`src/rtl/ladybird_bus_arbiter.sv`:
```
// Round-robin arbiter serializing N_REQ requesters onto one ladybird peripheral port, one
// transaction outstanding. Define LADYBIRD_ARB_TIMEOUT_EN to add the response watchdog.
module ladybird_bus_arbiter #(
  parameter int unsigned N_REQ   = 2,
  parameter int unsigned ADDR_W  = 32,
  parameter int unsigned DATA_W  = 32,
  parameter int unsigned TIMEOUT = 1024
) (
  input  logic                             clk_i,
  input  logic                             anrst_i,
  input  logic                             nrst,
  input  logic [N_REQ-1:0]                 req_valid_i,
  output logic [N_REQ-1:0]                 req_ready_o,
  input  logic [N_REQ-1:0][ADDR_W-1:0]     req_addr_i,
  input  logic [N_REQ-1:0]                 req_we_i,
  input  logic [N_REQ-1:0][DATA_W/8-1:0]   req_wstrb_i,
  input  logic [N_REQ-1:0][DATA_W-1:0]     req_wdata_i,
  output logic [N_REQ-1:0]                 rsp_valid_o,
  output logic [DATA_W-1:0]                rsp_data_o,
  output logic                             rsp_err_o,
  output logic [N_REQ-1:0]                 grant_o,
  output logic                             p_valid_o,
  input  logic                             p_ready_i,
  output logic [ADDR_W-1:0]                p_addr_o,
  output logic                             p_we_o,
  output logic [DATA_W/8-1:0]              p_wstrb_o,
  output logic [DATA_W-1:0]                p_wdata_o,
  input  logic                             p_rsp_valid_i,
  input  logic [DATA_W-1:0]                p_rsp_data_i,
  input  logic                             p_rsp_err_i
);

  localparam int unsigned IdxW  = $clog2(N_REQ);
  localparam int unsigned StrbW = DATA_W / 8;

  if (N_REQ < 2 || N_REQ > 8 || TIMEOUT < 2 || DATA_W % 8 != 0) begin : g_param_check
    $error("ladybird_bus_arbiter: unsupported parameter combination");
  end

  typedef enum logic [1:0] {StIdle, StIssue, StWait} state_e;

  state_e              state_q, state_d;
  logic [IdxW-1:0]     owner_q, owner_d;
  logic [IdxW-1:0]     last_owner_q, last_owner_d;
  logic [ADDR_W-1:0]   p_addr_q, p_addr_d;
  logic                p_we_q, p_we_d;
  logic [StrbW-1:0]    p_wstrb_q, p_wstrb_d;
  logic [DATA_W-1:0]   p_wdata_q, p_wdata_d;

  logic                live;
  logic                win_found;
  logic [IdxW-1:0]     win_idx;
  int unsigned         cand;
  logic [N_REQ-1:0]    win_1h, own_1h;
  logic                accept;
  logic                tmo_fire;
  logic                rsp_fire;

  // Either reset level forces every combinational output low.
  assign live = anrst_i & nrst;

  // Rotating-priority scan starting just after the previous owner.
  always_comb begin
    win_found = 1'b0;
    win_idx   = '0;
    cand      = 0;
    for (int unsigned i = 1; i <= N_REQ; i++) begin
      cand = (32'(last_owner_q) + i) % N_REQ;
      if (!win_found && req_valid_i[IdxW'(cand)]) begin
        win_found = 1'b1;
        win_idx   = IdxW'(cand);
      end
    end
  end

  assign win_1h = N_REQ'(1) << win_idx;
  assign own_1h = N_REQ'(1) << owner_q;
  assign accept = (state_q == StIdle) && win_found;

`ifdef LADYBIRD_ARB_TIMEOUT_EN
  localparam int unsigned TmoW = $clog2(TIMEOUT);

  logic [TmoW-1:0] tmo_q, tmo_d;

  assign tmo_fire = (state_q == StWait) && !p_rsp_valid_i && (tmo_q == TmoW'(TIMEOUT - 1));

  always_comb begin
    tmo_d = tmo_q;
    if (state_q == StIssue && p_ready_i) begin
      tmo_d = '0;
    end else if (state_q == StWait && !p_rsp_valid_i) begin
      tmo_d = tmo_q + TmoW'(1);
    end
  end

  always_ff @(posedge clk_i or negedge anrst_i) begin
    if (!anrst_i) begin
      tmo_q <= '0;
    end else if (!nrst) begin
      tmo_q <= '0;
    end else begin
      tmo_q <= tmo_d;
    end
  end
`else
  assign tmo_fire = 1'b0;
`endif

  // A real response in the same cycle as the watchdog expiry takes precedence.
  assign rsp_fire = (state_q == StWait) && (p_rsp_valid_i || tmo_fire);

  // State register.
  always_ff @(posedge clk_i or negedge anrst_i) begin
    if (!anrst_i) begin
      state_q <= StIdle;
    end else if (!nrst) begin
      state_q <= StIdle;
    end else begin
      state_q <= state_d;
    end
  end

  // Next-state logic.
  always_comb begin
    state_d = state_q;
    case (state_q)
      StIdle:  if (win_found) state_d = StIssue;
      StIssue: if (p_ready_i) state_d = StWait;
      StWait:  if (rsp_fire)  state_d = StIdle;
      default: state_d = StIdle;
    endcase
  end

  // Command capture and ownership bookkeeping.
  always_comb begin
    owner_d      = owner_q;
    last_owner_d = last_owner_q;
    p_addr_d     = p_addr_q;
    p_we_d       = p_we_q;
    p_wstrb_d    = p_wstrb_q;
    p_wdata_d    = p_wdata_q;
    if (accept) begin
      owner_d   = win_idx;
      p_addr_d  = req_addr_i[win_idx];
      p_we_d    = req_we_i[win_idx];
      p_wstrb_d = req_wstrb_i[win_idx];
      p_wdata_d = req_wdata_i[win_idx];
    end
    if (rsp_fire) begin
      last_owner_d = owner_q;
    end
  end

  always_ff @(posedge clk_i or negedge anrst_i) begin
    if (!anrst_i) begin
      owner_q      <= '0;
      last_owner_q <= IdxW'(N_REQ - 1);
      p_addr_q     <= '0;
      p_we_q       <= 1'b0;
      p_wstrb_q    <= '0;
      p_wdata_q    <= '0;
    end else if (!nrst) begin
      owner_q      <= '0;
      last_owner_q <= IdxW'(N_REQ - 1);
      p_addr_q     <= '0;
      p_we_q       <= 1'b0;
      p_wstrb_q    <= '0;
      p_wdata_q    <= '0;
    end else begin
      owner_q      <= owner_d;
      last_owner_q <= last_owner_d;
      p_addr_q     <= p_addr_d;
      p_we_q       <= p_we_d;
      p_wstrb_q    <= p_wstrb_d;
      p_wdata_q    <= p_wdata_d;
    end
  end

  assign p_addr_o  = p_addr_q;
  assign p_we_o    = p_we_q;
  assign p_wstrb_o = p_wstrb_q;
  assign p_wdata_o = p_wdata_q;

  // Output logic.
  always_comb begin
    req_ready_o = '0;
    rsp_valid_o = '0;
    rsp_data_o  = '0;
    rsp_err_o   = 1'b0;
    grant_o     = '0;
    p_valid_o   = 1'b0;
    if (live) begin
      case (state_q)
        StIdle: begin
          if (win_found) req_ready_o = win_1h;
        end
        StIssue: begin
          p_valid_o = 1'b1;
          grant_o   = own_1h;
        end
        StWait: begin
          grant_o = own_1h;
          if (rsp_fire) begin
            rsp_valid_o = own_1h;
            if (p_rsp_valid_i) begin
              rsp_data_o = p_rsp_data_i;
              rsp_err_o  = p_rsp_err_i;
            end else begin
              rsp_err_o  = 1'b1;
            end
          end
        end
        default: ;
      endcase
    end
  end

endmodule

```
`config.mk`:
```
export PLATFORM = asap7
export DESIGN_NAME = ladybird_bus_arbiter
export DESIGN_NICKNAME = d
export VERILOG_FILES = /design/src/rtl/ladybird_bus_arbiter.sv
export SDC_FILE = /design/constraint.sdc
export NUM_CORES = 1
export LEC_CHECK = 0
export BUFFER_PORTS_ARGS = -buffer_cell BUFx2_ASAP7_75t_R
export CELL_PAD_IN_SITES_DETAIL_PLACEMENT = 1
export CELL_PAD_IN_SITES_GLOBAL_PLACEMENT = 1
export CORE_UTILIZATION = 38
export CORNER = BC
export CTS_CLUSTER_SIZE = 12
export DETAILED_ROUTE_END_ITERATION = 6
export GPL_TIMING_DRIVEN = 0
export HOLD_SLACK_MARGIN = 15.0
export PLACE_DENSITY = 0.95
export SLEW_MARGIN = 15
export SYNTH_ARGS = -nofsm -noshare
export SYNTH_HDL_FRONTEND = slang
export SYNTH_SLANG_ARGS = --single-unit
```
`constraint.sdc`:
```
# times in ps, capacitances in fF
create_clock -name clk_i -period 515 [get_ports clk_i]
set_clock_uncertainty 15 [all_clocks]
set_input_delay 51.5 -clock clk_i [delete_from_list [all_inputs] [get_ports clk_i]]
set_output_delay 51.5 -clock clk_i [all_outputs]
set_load 2 [all_outputs]
```
==> results of run 1 <==
## metal layers
layer  global-route usage  up-vias
M1                      -     2450
M2                  0.250     3575
M3                  0.277      625
M4                 0.0754      171
M5                 0.0495        0
M6                      0        0
M7                      0        -
## cell families after synthesis
kind of cell           count (synthesis)
flip-flops                            73
AO/OA/AOI/OAI                        214
buffers and inverters                124
other                                  1
AND/OR/NAND/NOR                       50
XOR/XNOR                               1
## critical path: stages
cell     delay [ps]
BUFx2            11
BUFx2            12
BUFx2            35
BUFx16f          32
AND3x4           31
BUFx6f           19
AND2x4           16
BUFx2            15
## registers in the layout, summed over array words and instances, names as in the netlist
register      count
state_q           2
p_wdata_o        32
owner_q           1
p_wstrb_o         4
p_addr_o         32
p_we_o            1
last_owner_q      1
## path summary, 6_finish.rpt
path / from / to / slack [ps]
worst max-delay path: anrst_i / rsp_data_o[12] / 206
worst min-delay path: anrst_i / p_addr_o[4] / 19
worst max register to register: state_q[0] / p_wdata_o[0] / 320
worst min register to register: p_wdata_o[19] / p_wdata_o[19] / 34
max in group asynchronous: anrst_i / last_owner_q / 392
min in group clk_i: nrst / last_owner_q / 19
## layout make-up
cell class / instances / area (um^2) / share of cell area
Tap cell: 96 / 2.80 / 0.0277
Timing Repair Buffer: 361 / 26.8 / 0.265
Buffer: 48 / 4.51 / 0.0446
Sequential cell: 73 / 27.7 / 0.274
Multi-Input combinational cell: 265 / 31.0 / 0.307
Tie cell: 73 / 3.19 / 0.0316
Clock buffer: 10 / 1.15 / 0.0114
Inverter: 76 / 3.34 / 0.0330
Clock inverter: 6 / 0.583 / 0.00577
## layout by cell type (no fill, tap or decap)
cell type / instances
AND2x2: 15
OR2x2: 1
BUFx4: 9
DFFASRHQNx1: 73
AND3x4: 1
TIEHIx1: 73
OA211x2: 70
INVx4: 2
AND4x1: 4
AO22x2: 69
INVx5: 4
OR3x1: 2
AO21x2: 1
NOR2x2: 1
BUFx2: 386
OA21x2: 1
BUFx3: 9
INVx1: 75
BUFx16f: 2
AND4x2: 1
BUFx6f: 12
OAI21x1: 1
INVx2: 1
BUFx12: 1
AO21x1: 71
NAND2x1: 1
AOI21x1: 1
AND3x1: 1
AND3x2: 1
AND2x4: 22
XOR2x2: 1
## stage by stage
step	std cells	setup slack, ps	cell area (um^2)	power, mW
2_1_floorplan	535	298	69.7	0.306
3_3_place_gp	915	173	93.2	0.378
3_5_place_dp	915	170	93.2	0.381
4_1_cts	1003	170	100	0.542
5_1_grt	1008	201	101	0.565
6_report	1008	206	101	0.547
## power by group through the flow
stage | combinational [mW] | clock (mW) | sequential [mW]
finish | 0.215 | 0.152 | 0.180
global route | 0.223 | 0.161 | 0.181
CTS | 0.209 | 0.153 | 0.181
detailed placement | 0.196 | 0 | 0.185
global placement | 0.194 | 0 | 0.184
floorplan | 0.122 | 0 | 0.184
## what timing repair did
action | 4_1_cts | 5_1_grt
hold endpoints to repair | 71 | 27
hold buffers | 72 | 3
setup buffers | 0 | 0
==> flow_summary.json, run 1 <==
{
  "outcome": "complete, no violations",
  "yosys.area_share.simple": 0.0892,
  "firstDrtPassIters": 4,
  "synth_area_um2": 66.5,
  "p_int_mw": 0.348,
  "hold_violations": 0,
  "antenna_cells": 0,
  "p_per_area_nw_per_um2": 5410,
  "h-tree-depth": 3,
  "drt_wl_total_mm": 2.56,
  "switching_share": 0.363,
  "p_comb_frac": 0.393,
  "vdd_drop_max_v": 0.00153,
  "dieHeight_um": 15.2,
  "synth_comb_area_leader": "compound AO/OA/AOI/OAI gates",
  "grt_pass1_vias": 6828,
  "rows": 48,
  "rr_worst_depth": 4,
  "ctsRootBufferMaster": "BUFx4",
  "gr-total-overflow": 0,
  "synth_top_cell_by_area": "DFFASRHQNx1",
  "worstSkewPairLatency_ps": 48,
  "min_path_type": "input pin to async pin",
  "async_flop_share": 1.00,
  "dp_hpwl_mm": 1.78,
  "synth_commonest_cells": "75 x INVx1, 73 x DFFASRHQNx1, 71 x AO21x1",
  "final.fill_count": 1348,
  "via_per_inst": 6.77,
  "fmax_mhz": 3240,
  "clkSlewWorstSetupHoldPaths_ps": 21,
  "final_max_slew_viol_count": 0,
  "maxCapViolations": 0,
  "p_leak_nw": 54.1,
  "worst-setup-path-type": "input pin to primary output",
  "drt_iter0_markers": 143,
  "post-route-drc-count": 0,
  "fin_tns_setup_ps": 0,
  "cts_buffers": 9,
  "dieArea_um2": 232,
  "drive_gt1_frac": 0.669,
  "clock_power_share": 0.278,
  "slew_headroom": 0.745,
  "cts_tree": "built",
  "whs_ps": 18.7,
  "cp.required_ps": 449,
  "ys_warn_count": 1,
  "yosysUniqueCellTypes": 26,
  "syn_inst": 463,
  "syn_avg_cell_area_um2": 0.144,
  "cts_resized": 0,
  "top_layer": "M5",
  "ant_nets": 0,
  "gp_routability_congestion": 0.630,
  "critPathLaunchType": "input pin",
  "grt_max_degree": 81,
  "numPortBuffers": 284,
  "p_switching_mw": 0.199,
  "initial_core_util": 0.390,
  "synthTopCellsByArea": "DFFASRHQNx1 42%, AO22x2 15%, OA211x2 12%, AO21x1 9.3%, INVx1 4.9%",
  "yosysMostFrequentCell": "INVx1",
  "grt_pass1_wl_mm": 3.80,
  "rsz0062_at_grt": "no",
  "via_count": 6821,
  "ys_seq_area_frac": 0.416,
  "synth_top_area_frac": 0.416,
  "layout.nets": 1085,
  "crit_path_max_fanout": 30,
  "grtUsageTotal": 0.133,
  "critPathArrivalTime_ps": 243,
  "dr_wl_m3_mm": 1.23,
  "wl_m2_um": 799,
  "synth_xor_xnor_area_share": 0.00241,
  "worst_pin_slew_ps": 81.6,
  "die_w_um": 15.2,
  "min_period_over_period": 0.600,
  "synthToLayoutAreaGrowth_pct": 51.9,
  "synth_fa_ha_area_frac": 0,
  "synth-main-ff-cell": "DFFASRHQNx1",
  "cts_sinks": 73,
  "ys_ff_latch": 73,
  "period_minus_slack_ps": 309,
  "wl_m4_um": 371,
  "pin_count": 287,
  "synth_compound_area_frac": 0.374,
  "core_area_um2": 171,
  "end_kind": "primary output",
  "seqPwrFrac": 0.330,
  "wl_per_cell_um": 2.54,
  "finalSetupViolations": 0,
  "final_util": 0.592,
  "cts_max_path_buffers": 2
}
No activity file was read; power rests on OpenSTA's default activity.
==> inputs of run 2 (changes only) <==
ABC_AREA = 1   (was default)
CORE_UTILIZATION = 35   (was 38)
PLACE_DENSITY = 0.89   (was 0.95)
clock period = 317 ps   (was 515 ps; I/O delays follow)
==> run 2 against run 1 <==
  * Clock-buffer cell count unchanged
  * Non-clock buffer count up 276
  * Sequential power up 81%
  * Sequential share of layout area decreased by 6.3 points
  * Clock power is 59% higher
  * Wire length is 31% higher
  * First-iteration DRC count is 13% lower
  * Global-route usage decreased by 0.94 points
  * Hold slack got worse by 2.1 ps
  * Area after synthesis is 14% higher
==> flow_summary.json, run 2 <==
{
  "outcome": "complete, no violations",
  "wl_m2_mm": 1.02,
  "crit_path_end": "req_ready_o[0]",
  "synth_top_area_frac": 0.365,
  "wl_m4_um": 310,
  "synth_xor_xnor_area_share": 0,
  "ctsRootBufferMaster": "BUFx4",
  "maxCapViolations": 0,
  "gp_routability_congestion": 0.534,
  "yosysMostFrequentCell": "NAND2x1",
  "via_count": 8752,
  "antenna_cells": 0,
  "rsz0062_at_grt": "no",
  "placed_area_um2": 103,
  "whs_ps": 16.7,
  "post-route-drc-count": 0,
  "synth-main-ff-cell": "DFFASRHQNx1",
  "multi_input_area_um2": 38.3,
  "grt_pass1_wl_mm": 4.36,
  "dp_hpwl_mm": 1.72,
  "yosys.area_share.simple": 0.391,
  "vdd_drop_max_v": 0.00379,
  "cts_sinks": 73,
  "cp.required_ps": 270,
  "reg2reg_to": "p_wdata_o[12]",
  "dr_wl_m3_mm": 1.83,
  "path_depth": 5,
  "worst_pin_slew_ps": 203,
  "worst-setup-path-type": "flip-flop to primary output",
  "rr_worst_depth": 7,
  "startpoint": "last_owner_q",
  "synth_fa_ha_area_frac": 0,
  "final_common_cell": "BUFx2",
  "fin_tns_setup_ps": 0,
  "syn_avg_cell_area_um2": 0.114,
  "min_path_type": "input pin to flip-flop",
  "die_w_um": 16.7,
  "via_per_inst": 5.79,
  "critPathMaxStageDelay_ps": 52,
  "grtUsageTotal": 0.124,
  "p_per_area_nw_per_um2": 8660,
  "rows": 54,
  "synth_commonest_cells": "212 x NAND2x1, 145 x INVx1, 75 x NOR2x1",
  "syn_inst": 667,
  "finalSetupViolations": 0,
  "dp.cells": 1133,
  "critPathMostFrequentCell": "BUFx2",
  "synthToLayoutAreaGrowth_pct": 72.8,
  "drt_wl_total_mm": 3.37,
  "synth_compound_area_frac": 0.115,
  "ys_ff_latch": 73,
  "async_flop_share": 1.00,
  "hold_violations": 0,
  "grt_pass1_vias": 8334,
  "cp_num_buf_inv": 3,
  "critPathArrivalTime_ps": 226,
  "synth_top_cell_by_area": "DFFASRHQNx1",
  "clkSlewWorstSetupHoldPaths_ps": 21,
  "path_cells": "OAI21x1 > BUFx3 > BUFx2 > AND3x1 > BUFx2",
  "final.fill_count": 1945,
  "r2r_slack_ps": 95,
  "final_cells": 1511,
  "synth_comb_area_leader": "simple AND/OR/NAND/NOR gates",
  "h-tree-depth": 3,
  "ys_seq_area_frac": 0.365,
  "critical-path-top-delay-family": "buffers and inverters",
  "p_leak_nw": 71.0,
  "yosysUniqueCellTypes": 20,
  "firstDrtPassIters": 4,
  "core_area_um2": 213,
  "synth_area_um2": 75.7,
  "layout.nets": 1576,
  "drt_iter0_markers": 124,
  "min_period_over_period": 0.859,
  "initial_core_util": 0.355,
  "dieHeight_um": 16.7,
  "slowest_stage": "DFFASRHQNx1",
  "cts_buffers": 9,
  "grt_max_degree": 76,
  "hold_start": "req_wdata_i[28]",
  "finalInstanceArea_um2": 131,
  "worstSkewPairLatency_ps": 48,
  "end_kind": "primary output",
  "period_minus_slack_ps": 272,
  "pin_count": 287,
  "final_util": 0.614,
  "wl_per_cell_um": 2.23,
  "cts_setup_buffers": 0,
  "final_max_slew_viol_count": 0,
  "gr-total-overflow": 0,
  "drive_gt1_frac": 0.505,
  "critPathLaunchType": "flip-flop",
  "ys_warn_count": 1,
  "slew_headroom": 0.365,
  "crit_path_max_fanout": 10,
  "ant_nets": 0,
  "numPortBuffers": 286,
  "seq_area_um2": 27.7,
  "dieArea_um2": 279,
  "r2r-start": "last_owner_q",
  "cts_tree": "built",
  "synthTopCellsByArea": "DFFASRHQNx1 37%, NAND2x1 24%, OAI21x1 11%, NOR2x1 8.7%, INVx1 8.4%",
  "cts_max_path_buffers": 2,
  "final_cell_mix": "669 x BUFx2, 212 x NAND2x1, 145 x INVx1",
  "fmax_mhz": 3670
}
-- run 2: what timing repair did --
item / 4_1_cts / 5_1_grt
endpoints found under the setup margin: 10 / 0
gates resized for setup: 1 / 0
hold endpoints to repair: 145 / 122
hold buffers: 232 / 130
-- run 2: logic make-up (layout without fill, tap and decap cells) --
kind of cell / after synthesis / count (layout)
and+or+nand+nor: 335 / 335
DFF: 73 / 73
AOI/OAI and AO/OA: 75 / 75
buffers and inverters: 183 / 847
other: 1 / 73
-- run 2: worst min-delay path by stage --
stage | end | slack [ps] | depth (start not counted)
after detailed placement | last_owner_q | 29 | 1
after global placement | last_owner_q | 29 | 1
final | p_wdata_o[28] | 17 | 7
after CTS | p_wdata_o[5] | -20 | 3
after floorplan | last_owner_q | -9 | 0
after global routing | p_wdata_o[28] | 16 | 7
-- run 2: metal layers --
layer | share of wire | global-route usage | vias to the layer above
M5 | 0.059 | 0.0531 | 2
M6 | 0 | 0 | 0
M7 | 0 | 0 | -
M1 | - | - | 3330
M2 | 0.30 | 0.228 | 4628
M3 | 0.54 | 0.274 | 607
M4 | 0.092 | 0.0459 | 185
-- run 2: worst reg2reg max path: cells and delay by family (launching register included) --
family	cells	stage delay (ps)
AOI/OAI and AO/OA	2	33
DFF	1	52
and+or+nand+nor	1	17
buffers and inverters	4	93
-- run 2: metrics by stage --
stage / power [mW] / setup WS [ps]
final: 1.13 / 44.7
after CTS: 1.07 / 27.9
after floorplan: 0.604 / 121
after detailed placement: 0.751 / -8.49
after global routing: 1.17 / 34.4
after global placement: 0.747 / -6.72
-- run 2: area by class of cell --
class / instances / share of cell area
Buffer: 37 / 0.0254
Inverter: 146 / 0.0489
Multi-Input combinational cell: 410 / 0.293
Clock inverter: 6 / 0.00390
Sequential cell: 73 / 0.211
Clock buffer: 10 / 0.00835
Tie cell: 73 / 0.0244
Timing Repair Buffer: 648 / 0.361
Tap cell: 108 / 0.0241
-- run 2: power by group --
| part | leakage, nW | switching, mW | internal (mW) |
|---|---|---|---|
| combinational | 62.0 | 0.309 | 0.257 |
| sequential | 7.82 | 0.0193 | 0.306 |
| clock | 1.21 | 0.148 | 0.0942 |
| total | 71.0 | 0.476 | 0.658 |
==> inputs of run 3 (changes only) <==
CELL_PAD_IN_SITES_DETAIL_PLACEMENT = 2   (was 1)
CELL_PAD_IN_SITES_GLOBAL_PLACEMENT = 2   (was 1)
CORE_UTILIZATION = 28   (was 35)
MAX_ROUTING_LAYER = M5   (was default)
PLACE_DENSITY = 0.91   (was 0.89)
==> run 3 against run 2 <==
  * Cell count up 0.66%
  * Non-clock buffer count shrank 2
  * Worst setup slack worse by 2.0 ps
  * Maximum frequency decreased by 0.73%
  * Clock power up 10%
  * First-iteration DRC count decreased by 22%
  * Utilization fell by 12 points
  * Total power increased by 2.9%
  * Hold slack better by 0.061 ps
  * Register-to-register slack worse by 7 ps
  * Global-route usage grew 2.8 points
  * Critical endpoint unchanged
==> flow_summary.json, run 3 (synthesis gave the netlist of run 2 again) <==
{
  "end_kind": "primary output",
  "ctsRootBufferMaster": "BUFx4",
  "grt_pass1_wl_mm": 4.91,
  "firstDrtPassIters": 3,
  "dp_hpwl_mm": 1.98,
  "worstSkewPairLatency_ps": 49,
  "reg2reg_to": "p_wdata_o[31]",
  "p_switching_mw": 0.476,
  "clkSlewWorstSetupHoldPaths_ps": 20,
  "p_int_mw": 0.691,
  "worst_pin_slew_ps": 231,
  "dr_wl_m3_mm": 2.15,
  "drt_wl_total_mm": 3.88,
  "p_comb_frac": 0.491,
  "grt_max_degree": 76,
  "rsz0062_at_grt": "no",
  "fin_tns_setup_ps": 0,
  "drive_gt1_frac": 0.505,
  "final_util": 0.494,
  "finalSetupViolations": 0,
  "worstHoldEndpoint": "state_q[1]",
  "cp.required_ps": 270,
  "drt_iter0_markers": 97,
  "seqPwrFrac": 0.280,
  "clock_power_share": 0.229,
  "crit_path_max_fanout": 10,
  "grtUsageTotal": 0.152,
  "wl_m2_mm": 1.27,
  "seq_area_um2": 27.7,
  "antenna_cells": 0,
  "cts_max_path_buffers": 2,
  "multi_input_area_um2": 38.3,
  "gp_routability_congestion": 0.570,
  "p_leak_nw": 71.2,
  "via_count": 8708,
  "hold_violations": 0,
  "min_path_type": "input pin to flip-flop",
  "layout.nets": 1574,
  "core_area_um2": 266,
  "critPathLaunchType": "flip-flop",
  "via_per_inst": 5.73,
  "r2r_slack_ps": 88,
  "post-route-drc-count": 0,
  "pin_count": 287,
  "wl_per_cell_um": 2.55,
  "initial_core_util": 0.285,
  "top_layer": "M5",
  "critPathArrivalTime_ps": 228,
  "outcome": "complete, no violations",
  "cts_tree": "built",
  "hold_start": "req_valid_i[1]",
  "cts_setup_buffers": 0,
  "period_minus_slack_ps": 274,
  "dieArea_um2": 340,
  "switching_share": 0.408,
  "die_w_um": 18.4,
  "slew_headroom": 0.278,
  "grt_pass1_vias": 8510,
  "final_max_slew_viol_count": 0,
  "final_common_cell": "BUFx2",
  "maxCapViolations": 0,
  "ant_nets": 0,
  "min_period_over_period": 0.865,
  "final_cell_mix": "668 x BUFx2, 212 x NAND2x1, 145 x INVx1",
  "fmax_mhz": 3650,
  "rr_worst_depth": 7,
  "h-tree-depth": 3,
  "final.fill_count": 2115,
  "r2r-start": "last_owner_q",
  "gr-total-overflow": 0,
  "dieHeight_um": 18.4,
  "min_path_cells": 6,
  "synthToLayoutAreaGrowth_pct": 73.4,
  "cts_sinks": 73,
  "worst-setup-path-type": "flip-flop to primary output",
  "rows": 60,
  "vdd_drop_max_v": 0.00257,
  "p_per_area_nw_per_um2": 8890,
  "cts_buffers": 9,
  "wl_m4_um": 300,
  "numPortBuffers": 286
}
[run 3: layer usage]
layer,vias up,GRT usage
M1,3326,-
M6,0,-
M2,4726,0.217
M3,501,0.267
M5,0,0.0303
M4,155,0.0490
M7,-,-
[run 3: per-stage QoR]
| stage | power [mW] | hold slack (ps) | cell area, um^2 | worst slack (ps) | instances |
|---|---|---|---|---|---|
| 3_3_place_gp | 0.750 | 28.9 | 103 | -12.3 | 1145 |
| 2_1_floorplan | 0.604 | -9.09 | 78.9 | 121 | 739 |
| 6_report | 1.17 | 16.7 | 131 | 42.7 | 1521 |
| 5_1_grt | 1.20 | 15.6 | 131 | 33.4 | 1521 |
| 3_5_place_dp | 0.756 | 28.7 | 103 | -11.5 | 1145 |
| 4_1_cts | 1.10 | -19.8 | 122 | 26.8 | 1397 |
[run 3: worst max-delay path by stage]
stage                 startpoint             end  cells past startpoint  slack (ps)
floorplan             state_q[1]  rsp_data_o[10]                      5         121
global placement         anrst_i  req_ready_o[0]                      6         -12
CTS                      anrst_i  req_ready_o[0]                      6          27
finish              last_owner_q  req_ready_o[0]                      5          43
detailed placement       anrst_i  req_ready_o[0]                      6         -12
global route        last_owner_q  req_ready_o[0]                      5          33
[run 3: repair_timing]
| action | 4_1_cts | 5_1_grt |
|---|---|---|
| endpoints found under the setup margin | 10 | 1 |
| hold buffers | 236 | 124 |
| gates resized for setup | 1 | 1 |
| hold endpoints to repair | 144 | 128 |
[run 3: area by class of cell]
type / count / area share
tie cells: 73 / 0.0243
well taps: 120 / 0.0266
multi-input cells: 410 / 0.292
flip-flops and latches: 73 / 0.211
clock buffers: 13 / 0.0120
repair buffers: 646 / 0.359
plain buffers: 37 / 0.0253
inverters: 146 / 0.0487
clock inverters: 3 / 0.00200
[run 3: power groups by stage]
stage,logic (mW),registers [mW],clock network (mW)
after floorplan,0.276,0.328,0
after global placement,0.420,0.330,0
after detailed placement,0.425,0.331,0
after CTS,0.510,0.323,0.267
after global routing,0.597,0.329,0.277
final,0.573,0.327,0.267
[run 3: critical path, stage by stage, from the launching register on]
cell         delay, ps
DFFASRHQNx1         52
OAI21x1             24
BUFx3               27
BUFx2               33
AND3x1              23
BUFx2               17
